==> config.mk <==
export PLATFORM = ihp-sg13g2
export DESIGN_NAME = uart_tx
export DESIGN_NICKNAME = d
export VERILOG_FILES = /design/src/rtl/uart_tx.sv
export SDC_FILE = /design/constraint.sdc
export NUM_CORES = 1
export LEC_CHECK = 0
export BUFFER_PORTS_ARGS = -buffer_cell sg13g2_buf_2
export CORE_ASPECT_RATIO = 0.6
export CORE_UTILIZATION = 29
export DETAILED_ROUTE_END_ITERATION = 12
export SLEW_MARGIN = 10
export SYNTH_ARGS = -nofsm -noshare
export SYNTH_HDL_FRONTEND = slang
export SYNTH_SLANG_ARGS = --single-unit
==> constraint.sdc <==
create_clock -name clk -period 2.1 [get_ports clk]
set_input_delay 0 -clock clk [delete_from_list [all_inputs] [get_ports clk]]
set_output_delay 0 -clock clk [all_outputs]
set_load 0.01 [all_outputs]
==> src/rtl/uart_tx.sv <==
// uart_tx: 8-bit UART transmitter, LSB first, optional parity, 1 or 2 stop bits
module uart_tx #(
    parameter int CLK_FREQ   = 27000000,
    parameter int BAUD_RATE  = 9600,
    parameter int PARITY_EN  = 0,
    parameter int PARITY_ODD = 0,
    parameter int STOP_BITS  = 1
) (
    input  logic       clk,
    input  logic       reset,
    input  logic [7:0] tx_data,
    input  logic       tx_valid,
    output logic       tx_ready,
    output logic       tx,
    output logic       tx_busy
);
    localparam int CLKS_PER_BIT = CLK_FREQ / BAUD_RATE;
    localparam int CW = $clog2(CLKS_PER_BIT);

    if (CLKS_PER_BIT < 2 || (STOP_BITS != 1 && STOP_BITS != 2)) begin : g_bad_cfg
        $error("uart_tx: CLKS_PER_BIT must be >= 2 and STOP_BITS must be 1 or 2");
    end

    typedef enum logic [2:0] {IDLE, START, DATA, PARITY, STOP} state_t;

    state_t        state_q, state_d;
    logic [CW-1:0] cnt_q, cnt_d;
    logic [2:0]    idx_q, idx_d;
    logic [7:0]    shift_q, shift_d;
    logic          par_q, par_d;
    logic          stop2_q, stop2_d;
    logic          tx_q, tx_d;
    logic          cnt_last;

    assign cnt_last = cnt_q == CW'(CLKS_PER_BIT - 1);
    assign tx_ready = state_q == IDLE;
    assign tx_busy  = !tx_ready;
    assign tx       = tx_q;

    // Next state; tx_d is decoded from the next state so tx changes on the same edge as the state
    always_comb begin
        state_d = state_q;
        cnt_d   = cnt_last ? '0 : cnt_q + 1'b1;
        idx_d   = idx_q;
        shift_d = shift_q;
        par_d   = par_q;
        stop2_d = stop2_q;
        case (state_q)
            IDLE: begin
                cnt_d = '0;
                if (tx_valid) begin
                    shift_d = tx_data;
                    par_d   = ^tx_data ^ (PARITY_ODD != 0);
                    state_d = START;
                end
            end
            START: begin
                stop2_d = 1'b0;
                if (cnt_last) begin
                    idx_d   = 3'd0;
                    state_d = DATA;
                end
            end
            DATA: begin
                if (cnt_last) begin
                    shift_d = shift_q >> 1;
                    idx_d   = idx_q + 1'b1;
                    if (idx_q == 3'd7) state_d = (PARITY_EN != 0) ? PARITY : STOP;
                end
            end
            PARITY: state_d = cnt_last ? STOP : PARITY;
            STOP: begin
                if (cnt_last) begin
                    if (STOP_BITS == 2 && !stop2_q) stop2_d = 1'b1;
                    else state_d = IDLE;
                end
            end
            default: state_d = IDLE;
        endcase
        tx_d = state_d == START  ? 1'b0 :
               state_d == DATA   ? shift_d[0] :
               state_d == PARITY ? par_d : 1'b1;
    end

    // State registers; reset aborts any frame and forces the line idle immediately
    always_ff @(posedge clk or posedge reset) begin
        if (reset) begin
            state_q <= IDLE;
            cnt_q   <= '0;
            idx_q   <= '0;
            shift_q <= '0;
            par_q   <= 1'b0;
            stop2_q <= 1'b0;
            tx_q    <= 1'b1;
        end else begin
            state_q <= state_d;
            cnt_q   <= cnt_d;
            idx_q   <= idx_d;
            shift_q <= shift_d;
            par_q   <= par_d;
            stop2_q <= stop2_d;
            tx_q    <= tx_d;
        end
    end
endmodule
* Word level (Yosys, flattened, before mapping)
Index checks and enable logic that the tools add are counted.
Cells by class: $lt $le $gt $ge 0, bitwise operators 0, shift operators 0, reductions and logical operators 7, eq/ne operators 12, multiply operators 0, divide/modulo/power cells 0, muxes and demuxes 20, $add $sub $neg 2
Operators by type and width (number):
- $mux W12 | 2
- $mux W3 | 8
- $mux W8 | 2
- $pmux W8 S2 | 1
- $pmux W3 S5 | 1
- $add A12 B1 Y12 const B | 1
- $eq A12 B12 Y1 const B | 1
- $eq A3 B2 Y1 const B | 4
- $reduce_xor A8 Y1 | 1
- $eq A3 B1 Y1 const B | 2
- $eq A3 B3 Y1 const B | 2
- $ne A2 B2 Y1 const B | 3
- $pmux W3 S2 | 1
- $reduce_and A3 Y1 | 2
- $mux W1 | 5
- $reduce_bool A2 Y1 | 2
- $add A3 B1 Y3 const B | 1
- $logic_not A3 Y1 | 1
- $logic_not A1 Y1 | 1
Word-level totals: word-level logic and storage cells 48, bits of input ports 11, ROM bits 0, output and inout port bits 3, register bits 28, memory bits (writable) 0, bits in latches 0, memories 0

* Logic depth before layout (Yosys ltp)
Gate-level depths: netlist of the first run.
word-level depth 8, mapped depth 8, depth with buffers taken out 6

* Worst setup path before layout of the first run
Ideal clock, no wire load.
path type reg2reg, start point register cnt_q[6], end point register tx_q, in the netlist tx, period minus slack after synthesis 1.103 ns, data required time 1.978 ns, buffers on the path 1, setup slack 0.997 ns, arrival 0.981 ns, cell stages (with the launch flop) 8, library setup time 0.122 ns, cells stage by stage dfrbpq_1 > and2_2 > nand4_1 > nor4_2 > buf_8 > and2_1 > o21ai_1 > a21oi_2
Between the ends: cells in the longest elaborated chain, start to end 7, elaborated cells between the ends (all ways) 14, classes of those cells 4 x eq/ne; 10 x mux
Ends and longest elaborated chain:
- start: declaration | line 27 | logic [CW-1:0] cnt_q, cnt_d;
- start signal: assignment | line 97 | cnt_q <= cnt_d;
- $eq A12 B12 Y1 (*) | line 35 | assign cnt_last = cnt_q == CW'(CLKS_PER_BIT - 1);
- $mux W3, on equally long branches
- $pmux W3 S5 | line 48 | case (state_q)
- $eq A3 B2 Y1 | line 82 | state_d == PARITY ? par_d : 1'b1;
- $mux W1 | line 82
- $mux W1 | line 81 | state_d == DATA ? shift_d[0] :
- $mux W1 (*) | line 80 | tx_d = state_d == START ? 1'b0 :
- end signal: assignment | line 102 | tx_q <= tx_d;
- end: declaration | line 32 | logic tx_q, tx_d;
Every way passes the cells marked *; elsewhere a longest branch is shown, timed or not. The select of a mux whose other input is x is not followed. A chain may end at the register's enable or synchronous reset.

* Worst setup path in the final report of the first run
start point register state_q[2], end point register shift_q[6]
Between the ends: cells in the longest elaborated chain, start to end 3, elaborated cells between the ends (all ways) 7, classes of those cells 3 x eq/ne; 1 x mux; 3 x reduce/logical
Ends and longest elaborated chain:
- start: declaration | line 26 | state_t state_q, state_d;
- start signal: assignment | line 96 | state_q <= state_d;
- $eq A3 B2 Y1 or $logic_not A3 Y1 (tied branches) | line 48
- $ne A2 B2 Y1 (no source line) or $reduce_bool A2 Y1 (tied branches)
- $reduce_and A3 Y1 (no source line)
- end signal: assignment | line 99 | shift_q <= shift_d;
- end: declaration | line 29 | logic [7:0] shift_q, shift_d;
Several ways; a longest one is shown, not always the timed one.

==> summary.log, run 1 <==
INFO  outcome        result_of_the_run=complete, no violations
INFO  grt            globalRoute.totalOverflow=0
INFO  cts            root_buffer=sg13g2_buf_4
INFO  cts            tritoncts_buffers=5
INFO  logic_synthesis synthSimpleGateAreaFrac=19.8%
INFO  logic_synthesis synth_largest_area_cell=sg13g2_dfrbpq_1
INFO  logic_synthesis ys_types=28
INFO  worst_hold_path timing.hold.worst.class=input pin to flop
INFO  setup_path     setup.worst_path.end=shift_q[6]$_DFFE_PP0P_
INFO  cts            post_cts.repair.setup_buffers=0
INFO  placed_design  port_buffers=13
INFO  cts            cts_hold_buffers=1
INFO  floorplanning  start_util=30.7%
INFO  power_and_ir_drop p_comb_share=3.3%
INFO  floorplanning  num_tap_cells=0
INFO  grt            grt_pass1_vias=1,211
INFO  floorplanning  placementRows=19
INFO  run            max_cap_violation_count=0
INFO  floorplanning  chipHeight=111µm
INFO  power_and_ir_drop net-switching-power=119µW
INFO  logic_synthesis synth.mux.area_fraction=0%
INFO  grt            grt_max_degree=9
INFO  logic_synthesis synth_sequential_area_ratio=49.7%
INFO  setup_path     cp.arrival=1.51ns
INFO  logic_synthesis syn_area=0.00276mm²
INFO  grt            track_usage=3.42%
INFO  cts            clock_path_buffers=2
INFO  setup_path     crit_path_start_kind=flop
INFO  grt            grt_first_pass_wirelength=7010µm
INFO  logic_synthesis synth_ff_type=sg13g2_dfrbpq_1
INFO  timing         maximum_frequency_from_static_timing_analysis=694MHz
INFO  floorplanning  dieArea=0.0178mm²
INFO  cts            post_cts.resized_instances=0
INFO  timing         grt_setup_unrepaired=false
INFO  route          routed_wire_length_per_instance=22.7µm
INFO  placed_design  gp_routability_congestion=0.446
INFO  logic_synthesis yosys.area_share.xor_xnor=9.48%
INFO  cells_and_area fin_nets=196
INFO  timing         post-route-min-period=1.44ns
INFO  setup_path     worst_r2r_endpoint=shift_q[6]$_DFFE_PP0P_
INFO  setup_path     worstPathRequired=2.17ns
INFO  setup_path     rr_worst_depth=7
INFO  route          drc=0
INFO  timing         totalNegativeSetupSlack=0ns
INFO  logic_synthesis syn_nets=174
INFO  timing         timing_worst_slew_pin_value=0.248ns
INFO  logic_synthesis synth_top_area_share=49.7%
INFO  floorplanning  core=0.00900mm²
INFO  grt            antenna_found_initial=0
INFO  logic_synthesis number_of_register_bits_inferred_by_synthesis=28
INFO  cts            cts_sinks=28
INFO  setup_path     crit_path_max_incr_delay=0.23ns
INFO  timing         timing.final.hold_violations=0
INFO  timing         fraction_of_the_cycle_the_final_worst_path_needs=68.6%
INFO  floorplanning  die_width=161µm
INFO  timing         clock_skew=0.00547ns
INFO  setup_path     critical_path.max_fanout=8
INFO  setup_path     worstSetupEndpointType=flop
INFO  setup_path     timing.reg2reg.setup_slack=0.66ns
INFO  route          via_per_inst=6.13
INFO  cts            clkTransAtPathRegs=0.05ns
INFO  setup_path     cp-startpoint=state_q[2]$_DFF_PP0_
INFO  setup_path     timing.setup.critical_path_class=flop to flop
INFO  timing         number_of_max_fanout_violations_in_the_final_report=0
INFO  route          detail_route.wirelength=4150µm
INFO  timing         timing_max_transition_violations_final=0
INFO  logic_synthesis ys_warn_count=1
INFO  logic_synthesis syn-instance-count=163
INFO  setup_path     cp_cell_sequence=buf_1, nand2b_1, nand2b_1, nor4_2, buf_1, or2_1, o21ai_1
INFO  floorplanning  top_level_ports=14
INFO  placed_design  dpl.hpwl=3360µm
INFO  cts            h-tree-depth=2
INFO  setup_path     worst_r2r_startpoint=state_q[2]$_DFF_PP0_
INFO  route          initialDrtViolationCount=40
INFO  setup_path     cpMaxStageDelayCell=sg13g2_nor4_2
INFO  logic_synthesis synth_top_cells_by_area=sg13g2_dfrbpq_1, sg13g2_o21ai_1, sg13g2_xnor2_1
INFO  power_and_ir_drop peakVddDrop=0.00297V
INFO  cells_and_area insertedDiodeCount=0
INFO  power_and_ir_drop p_seq_share=75.7%
INFO  route          drt_pre_antenna_iters=4
INFO  power_and_ir_drop totalPowerFinal=910µW
INFO  cells_and_area drive_gt1_share=15.3%
INFO  power_and_ir_drop switching_share=13.1%
INFO  cells_and_area areaGrowthSynthToFinish=4.80%
INFO  timing         relSlewSlack=90.1%
INFO  timing         setup_violations=0
INFO  route          route.antenna.remaining_nets=0
INFO  cts            clock_tree_from_tritoncts=built
INFO  power_and_ir_drop static_leakage_power=0.390µW
INFO  logic_synthesis synth_compound_area_share=13.2%
INFO  cts            clkLatencyLatePin=0.19ns
INFO  power_and_ir_drop power_report.internal_total=791µW
INFO  logic_synthesis synthesis.area_per_instance=16.9µm²
INFO  logic_synthesis combinational_family_with_the_most_area_after_synthesis=simple AND/OR/NAND/NOR gates
INFO  route          num_vias=1,122
INFO  cells_and_area layout.core_utilization=32.1%
INFO  power_and_ir_drop power_density=315mW/mm²
INFO  power_and_ir_drop share_clk_of_total_power=21.0%
==> registers in the layout, indices dropped and copies added, names as in the netlist <==
name / count
tx: 1
cnt_q: 12
idx_q: 3
state_q: 3
shift_q: 8
par_q: 1
==> routing by layer <==
layer | vias up | GRT usage (%) | wire length [µm]
Metal1 | 611 | - | -
Metal2 | 501 | 7.26 | 1910
Metal3 | 10 | 6.48 | 2210
Metal4 | 0 | 0 | 29
Metal5 | - | 0 | 0
==> synthesized netlist by cell type (4+ instances only) <==
| cell | instances |
|---|---|
| sg13g2_nand2_1 | 9 |
| sg13g2_inv_1 | 15 |
| sg13g2_xnor2_1 | 10 |
| sg13g2_nor2_1 | 18 |
| sg13g2_o21ai_1 | 19 |
| sg13g2_dfrbpq_1 | 28 |
| sg13g2_a21oi_1 | 5 |
| sg13g2_xor2_1 | 8 |
| sg13g2_nand2b_1 | 4 |
| sg13g2_a22oi_1 | 11 |
| sg13g2_nand3_1 | 6 |
| sg13g2_buf_8 | 4 |
==> kinds of logic (layout without fill, tap and decap cells) <==
logic type	after synthesis	after routing
AND/OR/NAND/NOR	58	58
AO/OA/AOI/OAI	37	37
flip-flops	28	28
buffers and inverters	22	42
XOR/XNOR	18	18
==> power by group through the flow <==
stage	sequential [µW]	combinational [µW]	clock, µW
2_1_floorplan	698	16.3	0
3_3_place_gp	698	29.8	0
3_5_place_dp	698	29.7	0
4_1_cts	688	31.0	196
5_1_grt	687	33.8	220
6_report	689	30.5	191
==> final cells by class <==
type / count / area [µm²]
inverters: 15 / 81.6
clock buffers: 5 / 72.6
multi-input cells: 113 / 1170
fillers: 601 / 6110
flip-flops and latches: 28 / 1370
repair buffers: 22 / 192
==> layout by cell type (no fill, tap or decap), types with 3 or more instances in the layout <==
master,n
sg13g2_a21oi_1,5
sg13g2_a22oi_1,11
sg13g2_buf_1,8
sg13g2_buf_2,13
sg13g2_buf_4,5
sg13g2_dfrbpq_1,28
sg13g2_inv_1,15
sg13g2_nand2_1,9
sg13g2_nand2b_1,4
sg13g2_nand3_1,6
sg13g2_nor2_1,18
sg13g2_nor2_2,3
sg13g2_nor3_2,3
sg13g2_o21ai_1,19
sg13g2_xnor2_1,10
sg13g2_xor2_1,8
==> per-stage QoR <==
stage	worst slack, ns	hold WS, ns	instances	cell area, µm²
after floorplan	0.997	0.0956	163	2760
after global placement	0.731	0.203	177	2800
after detailed placement	0.687	0.193	177	2800
after CTS	0.673	0.00829	183	2890
after global routing	0.535	0.00971	183	2890
final	0.659	0.0182	183	2890
==> critical path, delay by kind of cell (launching register included) <==
kind	cells	cell delay (ns)
AO/OA/AOI/OAI	1	0.07
buffers and inverters	2	0.35
flip-flops	1	0.20
AND/OR/NAND/NOR	4	0.69
==> worst min-delay path by stage <==
stage          startpoint                     end  slack [ns]  cells past startpoint
6_report       tx_data[0]    shift_q[0]$_DFF_PP0_        0.02                      3
4_1_cts        tx_data[0]    shift_q[0]$_DFF_PP0_       0.008                      3
3_3_place_gp   tx_data[7]  shift_q[7]$_DFFE_PP0P_        0.20                      3
2_1_floorplan  tx_data[7]  shift_q[7]$_DFFE_PP0P_         0.1                      2
3_5_place_dp   tx_data[7]  shift_q[7]$_DFFE_PP0P_        0.19                      3
5_1_grt        tx_data[0]    shift_q[0]$_DFF_PP0_        0.01                      3
Power figures use the tool's default switching activity.
==> inputs of run 2 (changes only) <==
clock period = 1.25 ns   (was 2.1 ns; I/O delays follow)
==> summary.log, run 2 (synthesis results as in run 1) <==
INFO  outcome        result_of_the_run=complete, no violations
INFO  floorplanning  die_width=161µm
INFO  grt            globalRoute.totalOverflow=0
INFO  power_and_ir_drop power_density=504mW/mm²
INFO  setup_path     worstSetupEndpointType=flop
INFO  worst_hold_path min_from=tx_data[4]
INFO  setup_path     cp.arrival=1.28ns
INFO  worst_hold_path timing.hold.worst.class=input pin to flop
INFO  grt            grt_max_degree=9
INFO  cts            clkTransAtPathRegs=0.05ns
INFO  power_and_ir_drop peakVddDrop=0.00499V
INFO  cells_and_area number_of_standard_cells_in_the_layout_taps_in_and_fillers_out=201
INFO  route          routed_wire_length_per_instance=22.8µm
INFO  timing         setup_slack=0.0634ns
INFO  cells_and_area fin_nets=214
INFO  placed_design  dp.cells=187
INFO  route          drc=0
INFO  floorplanning  dieArea=0.0178mm²
INFO  power_and_ir_drop static_leakage_power=0.380µW
INFO  route          initialDrtViolationCount=79
INFO  cells_and_area drive_gt1_share=18.9%
INFO  cts            cts_sinks=28
INFO  setup_path     timing.setup.critical_path_class=flop to flop
INFO  cts            clock_path_buffers=2
INFO  placed_design  port_buffers=13
INFO  timing         timing_max_transition_violations_final=0
INFO  placed_design  dpl_worst_slack=0.0435ns
INFO  cts            h-tree-depth=2
INFO  setup_path     worst_r2r_endpoint=shift_q[0]$_DFF_PP0_
INFO  floorplanning  placementRows=19
INFO  setup_path     critical_path.max_fanout=5
INFO  worst_hold_path number_of_cells_traversed_by_the_worst_hold_path=3
INFO  timing         timing.final.hold_violations=0
INFO  grt            grt_pass1_vias=1,265
INFO  grt            antenna_found_initial=0
INFO  timing         maximum_frequency_from_static_timing_analysis=843MHz
INFO  timing         post-route-min-period=1.19ns
INFO  cells_and_area regMostFlops=cnt_q
INFO  route          drt_pre_antenna_iters=4
INFO  grt            grt_first_pass_wirelength=7190µm
INFO  timing         fraction_of_the_cycle_the_final_worst_path_needs=94.9%
INFO  placed_design  dpl.hpwl=3420µm
INFO  placed_design  gp_routability_congestion=0.448
INFO  grt            track_usage=3.64%
INFO  timing         setup_violations=0
INFO  timing         number_of_max_fanout_violations_in_the_final_report=0
INFO  cells_and_area leading_cell_type_in_the_layout_fill_and_taps_excluded=sg13g2_dfrbpq_1
INFO  setup_path     crit_path_start_kind=flop
INFO  floorplanning  core=0.00900mm²
INFO  cts            clock_tree_from_tritoncts=built
INFO  run            max_cap_violation_count=0
INFO  placed_design  total_placed_instance_area=0.00288mm²
INFO  setup_path     rr_worst_depth=8
INFO  setup_path     worstPathRequired=1.34ns
INFO  floorplanning  start_util=30.7%
INFO  floorplanning  num_tap_cells=0
INFO  timing         grt_setup_unrepaired=true
INFO  floorplanning  chipHeight=111µm
INFO  cells_and_area largest_registers=cnt_q: 12 flops, shift_q: 8 flops
INFO  route          detail_route.wirelength=4580µm
INFO  route          route.antenna.remaining_nets=0
INFO  setup_path     timing.reg2reg.setup_slack=0.06ns
INFO  cts            clkLatencyLatePin=0.20ns
INFO  route          via_per_inst=5.90
INFO  cells_and_area number_of_flip_flops_in_the_largest_register=12
INFO  cts            root_buffer=sg13g2_buf_4
INFO  cts            tritoncts_buffers=5
INFO  cells_and_area areaGrowthSynthToFinish=10.6%
INFO  timing         relSlewSlack=91.1%
INFO  floorplanning  top_level_ports=14
INFO  timing         timing_worst_slew_pin_value=0.224ns
INFO  cells_and_area finish.instance_area=0.00305mm²
INFO  route          num_vias=1,186
INFO  timing         clock_skew=0.00504ns
INFO  setup_path     worst_r2r_startpoint=cnt_q[8]$_DFF_PP0_
INFO  cells_and_area insertedDiodeCount=0
INFO  worst_hold_path min_to=shift_q[4]$_DFFE_PP0P_
INFO  cells_and_area layout_common_cells=sg13g2_dfrbpq_1, sg13g2_buf_1, sg13g2_o21ai_1
-- run 2: power by group --
part | switching, µW | internal [µW] | total [µW]
registers | 0 | 1160 | 1160
clock network | 179 | 148 | 327
logic | 27.1 | 25.1 | 52.2
total | 206 | 1330 | 1540
-- run 2: stage by stage --
stage	util, %	hold slack, ns	TNS, ns	total power, µW
after floorplan	-	0.0956	0	1200
after global placement	32.0	0.174	0	1220
after detailed placement	32.0	0.177	0	1220
after CTS	33.2	0.0144	0	1550
after global routing	33.9	0.00840	-0.153	1580
final	33.9	0.0246	0	1540
-- run 2: routing by layer --
| metal | GRT usage (%) | vias up | routed length [µm] |
|---|---|---|---|
| Metal1 | - | 643 | - |
| Metal2 | 8.32 | 533 | 2360 |
| Metal3 | 6.46 | 10 | 2180 |
| Metal4 | 0 | 0 | 34 |
| Metal5 | 0 | - | 0 |
-- run 2: final cells by class --
type	count	area, µm²
inverters	15	81.6
repair buffers	40	339
fillers	602	5950
clock buffers	5	72.6
multi-input cells	113	1180
flip-flops and latches	28	1380
-- run 2: worst max-delay path by stage --
stage | start | to | slack, ns | cells past startpoint
after floorplan | cnt_q[6]$_DFF_PP0_ | tx$_DFF_PP1_ | 0.15 | 7
after global placement | cnt_q[6]$_DFF_PP0_ | state_q[1]$_DFF_PP0_ | 0.08 | 6
final | cnt_q[8]$_DFF_PP0_ | shift_q[0]$_DFF_PP0_ | 0.06 | 8
after global routing | cnt_q[4]$_DFF_PP0_ | cnt_q[11]$_DFF_PP0_ | -0.04 | 7
after detailed placement | cnt_q[7]$_DFF_PP0_ | state_q[1]$_DFF_PP0_ | 0.04 | 6
after CTS | cnt_q[7]$_DFF_PP0_ | tx$_DFF_PP1_ | 0.03 | 6
-- run 2: timing repair --
action | 4_1_cts | 5_1_grt
setup endpoints to repair | 0 | 22
hold endpoints to repair | 2 | 0
hold buffers | 2 | 0
gates resized for setup | 0 | 7
setup buffers | 0 | 7
-- run 2: critical path, stage by stage (launching register included) --
cell and delay [ns]:
sg13g2_dfrbpq_1 0.22, sg13g2_nor2_2 0.08, sg13g2_nand4_1 0.13, sg13g2_buf_2 0.12, sg13g2_nor4_2 0.20, sg13g2_buf_2 0.16, sg13g2_nor2_2 0.04, sg13g2_a22oi_1 0.08
sg13g2_o21ai_1 0.05
==> inputs of run 3 (changes only) <==
CORE_UTILIZATION = 41   (was 29)
TNS_END_PERCENT = 100   (was unset)
==> summary.log, run 3 (synthesis results as in run 1) <==
INFO  timing         fraction_of_the_cycle_the_final_worst_path_needs=98.8%
INFO  timing         timing_worst_slew_pin_value=0.226ns
INFO  run            max_cap_violation_count=0
INFO  cts            h-tree-depth=2
INFO  cells_and_area multi_input_comb_area=0.00118mm²
INFO  floorplanning  die_width=141µm
INFO  cells_and_area largest_registers=cnt_q: 12 flops, shift_q: 8 flops
INFO  floorplanning  placementRows=16
INFO  cells_and_area layout.core_utilization=48.2%
INFO  timing         clock_skew=0.00595ns
INFO  cells_and_area number_of_flip_flops_in_the_largest_register=12
INFO  setup_path     timing.reg2reg.setup_slack=0.01ns
INFO  setup_path     rr_worst_depth=8
INFO  timing         timing.final.hold_violations=0
INFO  setup_path     worstSetupEndpointType=flop
INFO  cts            clkLatencyLatePin=0.20ns
INFO  setup_path     critical_path.max_fanout=5
INFO  floorplanning  top_level_ports=14
INFO  power_and_ir_drop peakVddDrop=0.00525V
INFO  route          via_per_inst=6.31
INFO  setup_path     worst_r2r_startpoint=cnt_q[11]$_DFF_PP0_
INFO  floorplanning  chipHeight=98.5µm
INFO  timing         number_of_max_fanout_violations_in_the_final_report=0
INFO  worst_hold_path timing.hold.worst.class=input pin to flop
INFO  cells_and_area regMostFlops=cnt_q
INFO  grt            antenna_found_initial=0
INFO  placed_design  dpl.hpwl=3680µm
INFO  cts            clock_tree_from_tritoncts=built
INFO  cts            cts_sinks=28
INFO  cts            tritoncts_buffers=5
INFO  outcome        result_of_the_run=complete, no violations
INFO  cts            root_buffer=sg13g2_buf_4
INFO  floorplanning  num_tap_cells=0
INFO  route          initialDrtViolationCount=97
INFO  cells_and_area layout_common_cells=sg13g2_buf_1, sg13g2_dfrbpq_1, sg13g2_o21ai_1
INFO  route          routed_wire_length_per_instance=23.2µm
INFO  grt            globalRoute.totalOverflow=0
INFO  grt            grt_first_pass_wirelength=7730µm
INFO  timing         grt_setup_unrepaired=true
INFO  worst_hold_path number_of_cells_traversed_by_the_worst_hold_path=3
INFO  setup_path     crit_path_start_kind=flop
INFO  worst_hold_path min_from=tx_data[5]
INFO  timing         post-route-min-period=1.24ns
INFO  power_and_ir_drop totalPowerFinal=1540µW
INFO  cts            clock_path_buffers=2
INFO  floorplanning  start_util=43.2%
INFO  cells_and_area leading_cell_type_in_the_layout_fill_and_taps_excluded=sg13g2_buf_1
INFO  route          num_vias=1,294
INFO  grt            grt_max_degree=9
INFO  route          detail_route.wirelength=4750µm
INFO  timing         relSlewSlack=91.0%
INFO  timing         totalNegativeSetupSlack=0ns
INFO  timing         hold_ws=0.0288ns
INFO  cells_and_area drive_gt1_share=19.0%
INFO  timing         setup_violations=0
INFO  setup_path     timing.setup.critical_path_class=flop to flop
INFO  worst_hold_path min_to=shift_q[5]$_DFFE_PP0P_
INFO  cts            clkTransAtPathRegs=0.05ns
INFO  grt            grt_pass1_vias=1,296
INFO  setup_path     worstPathRequired=1.33ns
INFO  placed_design  dpl_worst_slack=-0.0395ns
INFO  cells_and_area insertedDiodeCount=0
INFO  grt            track_usage=5.03%
INFO  cells_and_area fillerInstances=398
INFO  power_and_ir_drop static_leakage_power=0.216µW
INFO  setup_path     worst_r2r_endpoint=tx$_DFF_PP1_
INFO  cells_and_area fin_nets=218
INFO  timing         setup_slack=0.0147ns
INFO  setup_path     cp.arrival=1.31ns
INFO  placed_design  port_buffers=13
INFO  floorplanning  dieArea=0.0139mm²
INFO  route          route.antenna.remaining_nets=0
INFO  floorplanning  core=0.00639mm²
INFO  timing         timing_max_transition_violations_final=0
INFO  timing         maximum_frequency_from_static_timing_analysis=810MHz
INFO  power_and_ir_drop power_density=500mW/mm²
INFO  route          drt_pre_antenna_iters=4
INFO  placed_design  gp_routability_congestion=0.448
INFO  cells_and_area regArea=0.00138mm²
INFO  cells_and_area areaGrowthSynthToFinish=11.7%
INFO  route          drc=0
==> run 3: what timing repair did <==
| action | 4_1_cts | 5_1_grt |
|---|---|---|
| endpoints found under the hold margin | 2 | 0 |
| hold buffers | 2 | 0 |
| setup buffers | 2 | 7 |
| setup endpoints to repair | 9 | 13 |
| cloned | 0 | 0 |
| pin swaps | 2 | 5 |
| resized for setup | 1 | 8 |
==> run 3: worst max path at each step <==
| stage | start | endpoint | cells after the start |
|---|---|---|---|
| detailed placement | cnt_q[6]$_DFF_PP0_ | idx_q[2]$_DFFE_PP0P_ | 6 |
| CTS | cnt_q[6]$_DFF_PP0_ | shift_q[3]$_DFFE_PP0P_ | 7 |
| global route | cnt_q[11]$_DFF_PP0_ | tx$_DFF_PP1_ | 8 |
| global placement | cnt_q[6]$_DFF_PP0_ | state_q[1]$_DFF_PP0_ | 6 |
| floorplan | cnt_q[6]$_DFF_PP0_ | tx$_DFF_PP1_ | 7 |
| finish | cnt_q[11]$_DFF_PP0_ | tx$_DFF_PP1_ | 8 |
==> run 3: critical path, cell delays in order (launching register included) <==
cell and delay (ns):
sg13g2_dfrbpq_2 0.19, sg13g2_nor2b_2 0.10, sg13g2_nand4_1 0.17, sg13g2_buf_2 0.12, sg13g2_nor4_2 0.17, sg13g2_buf_2 0.14
sg13g2_and2_1 0.11, sg13g2_o21ai_1 0.07, sg13g2_a21oi_2 0.06
==> run 3: layer usage <==
| metal | wire, µm | track usage (%) | share of wire [%] |
|---|---|---|---|
| Metal2 | 2450 | 12.8 | 52 |
| Metal3 | 2120 | 7.80 | 45 |
| Metal4 | 174 | 0.208 | 3.7 |
| Metal5 | 0 | 0 | 0 |
==> run 3: stage by stage <==
step                cells  area (µm²)
floorplan             163        2760
finish                205        3080
CTS                   198        3010
detailed placement    189        2890
global route          205        3080
global placement      189        2890
==> run 3: area by class of cell <==
cell class,count,share of cell area [%]
Inverter,15,2.65
Sequential cell,28,44.8
Timing Repair Buffer,44,12.0
Clock buffer,5,2.36
Multi-Input combinational cell,113,38.3
==> run 3: power breakdown <==
group          switching [µW]  internal (µW)
clock                     180            148
combinational            28.9           26.3
sequential                  0           1160
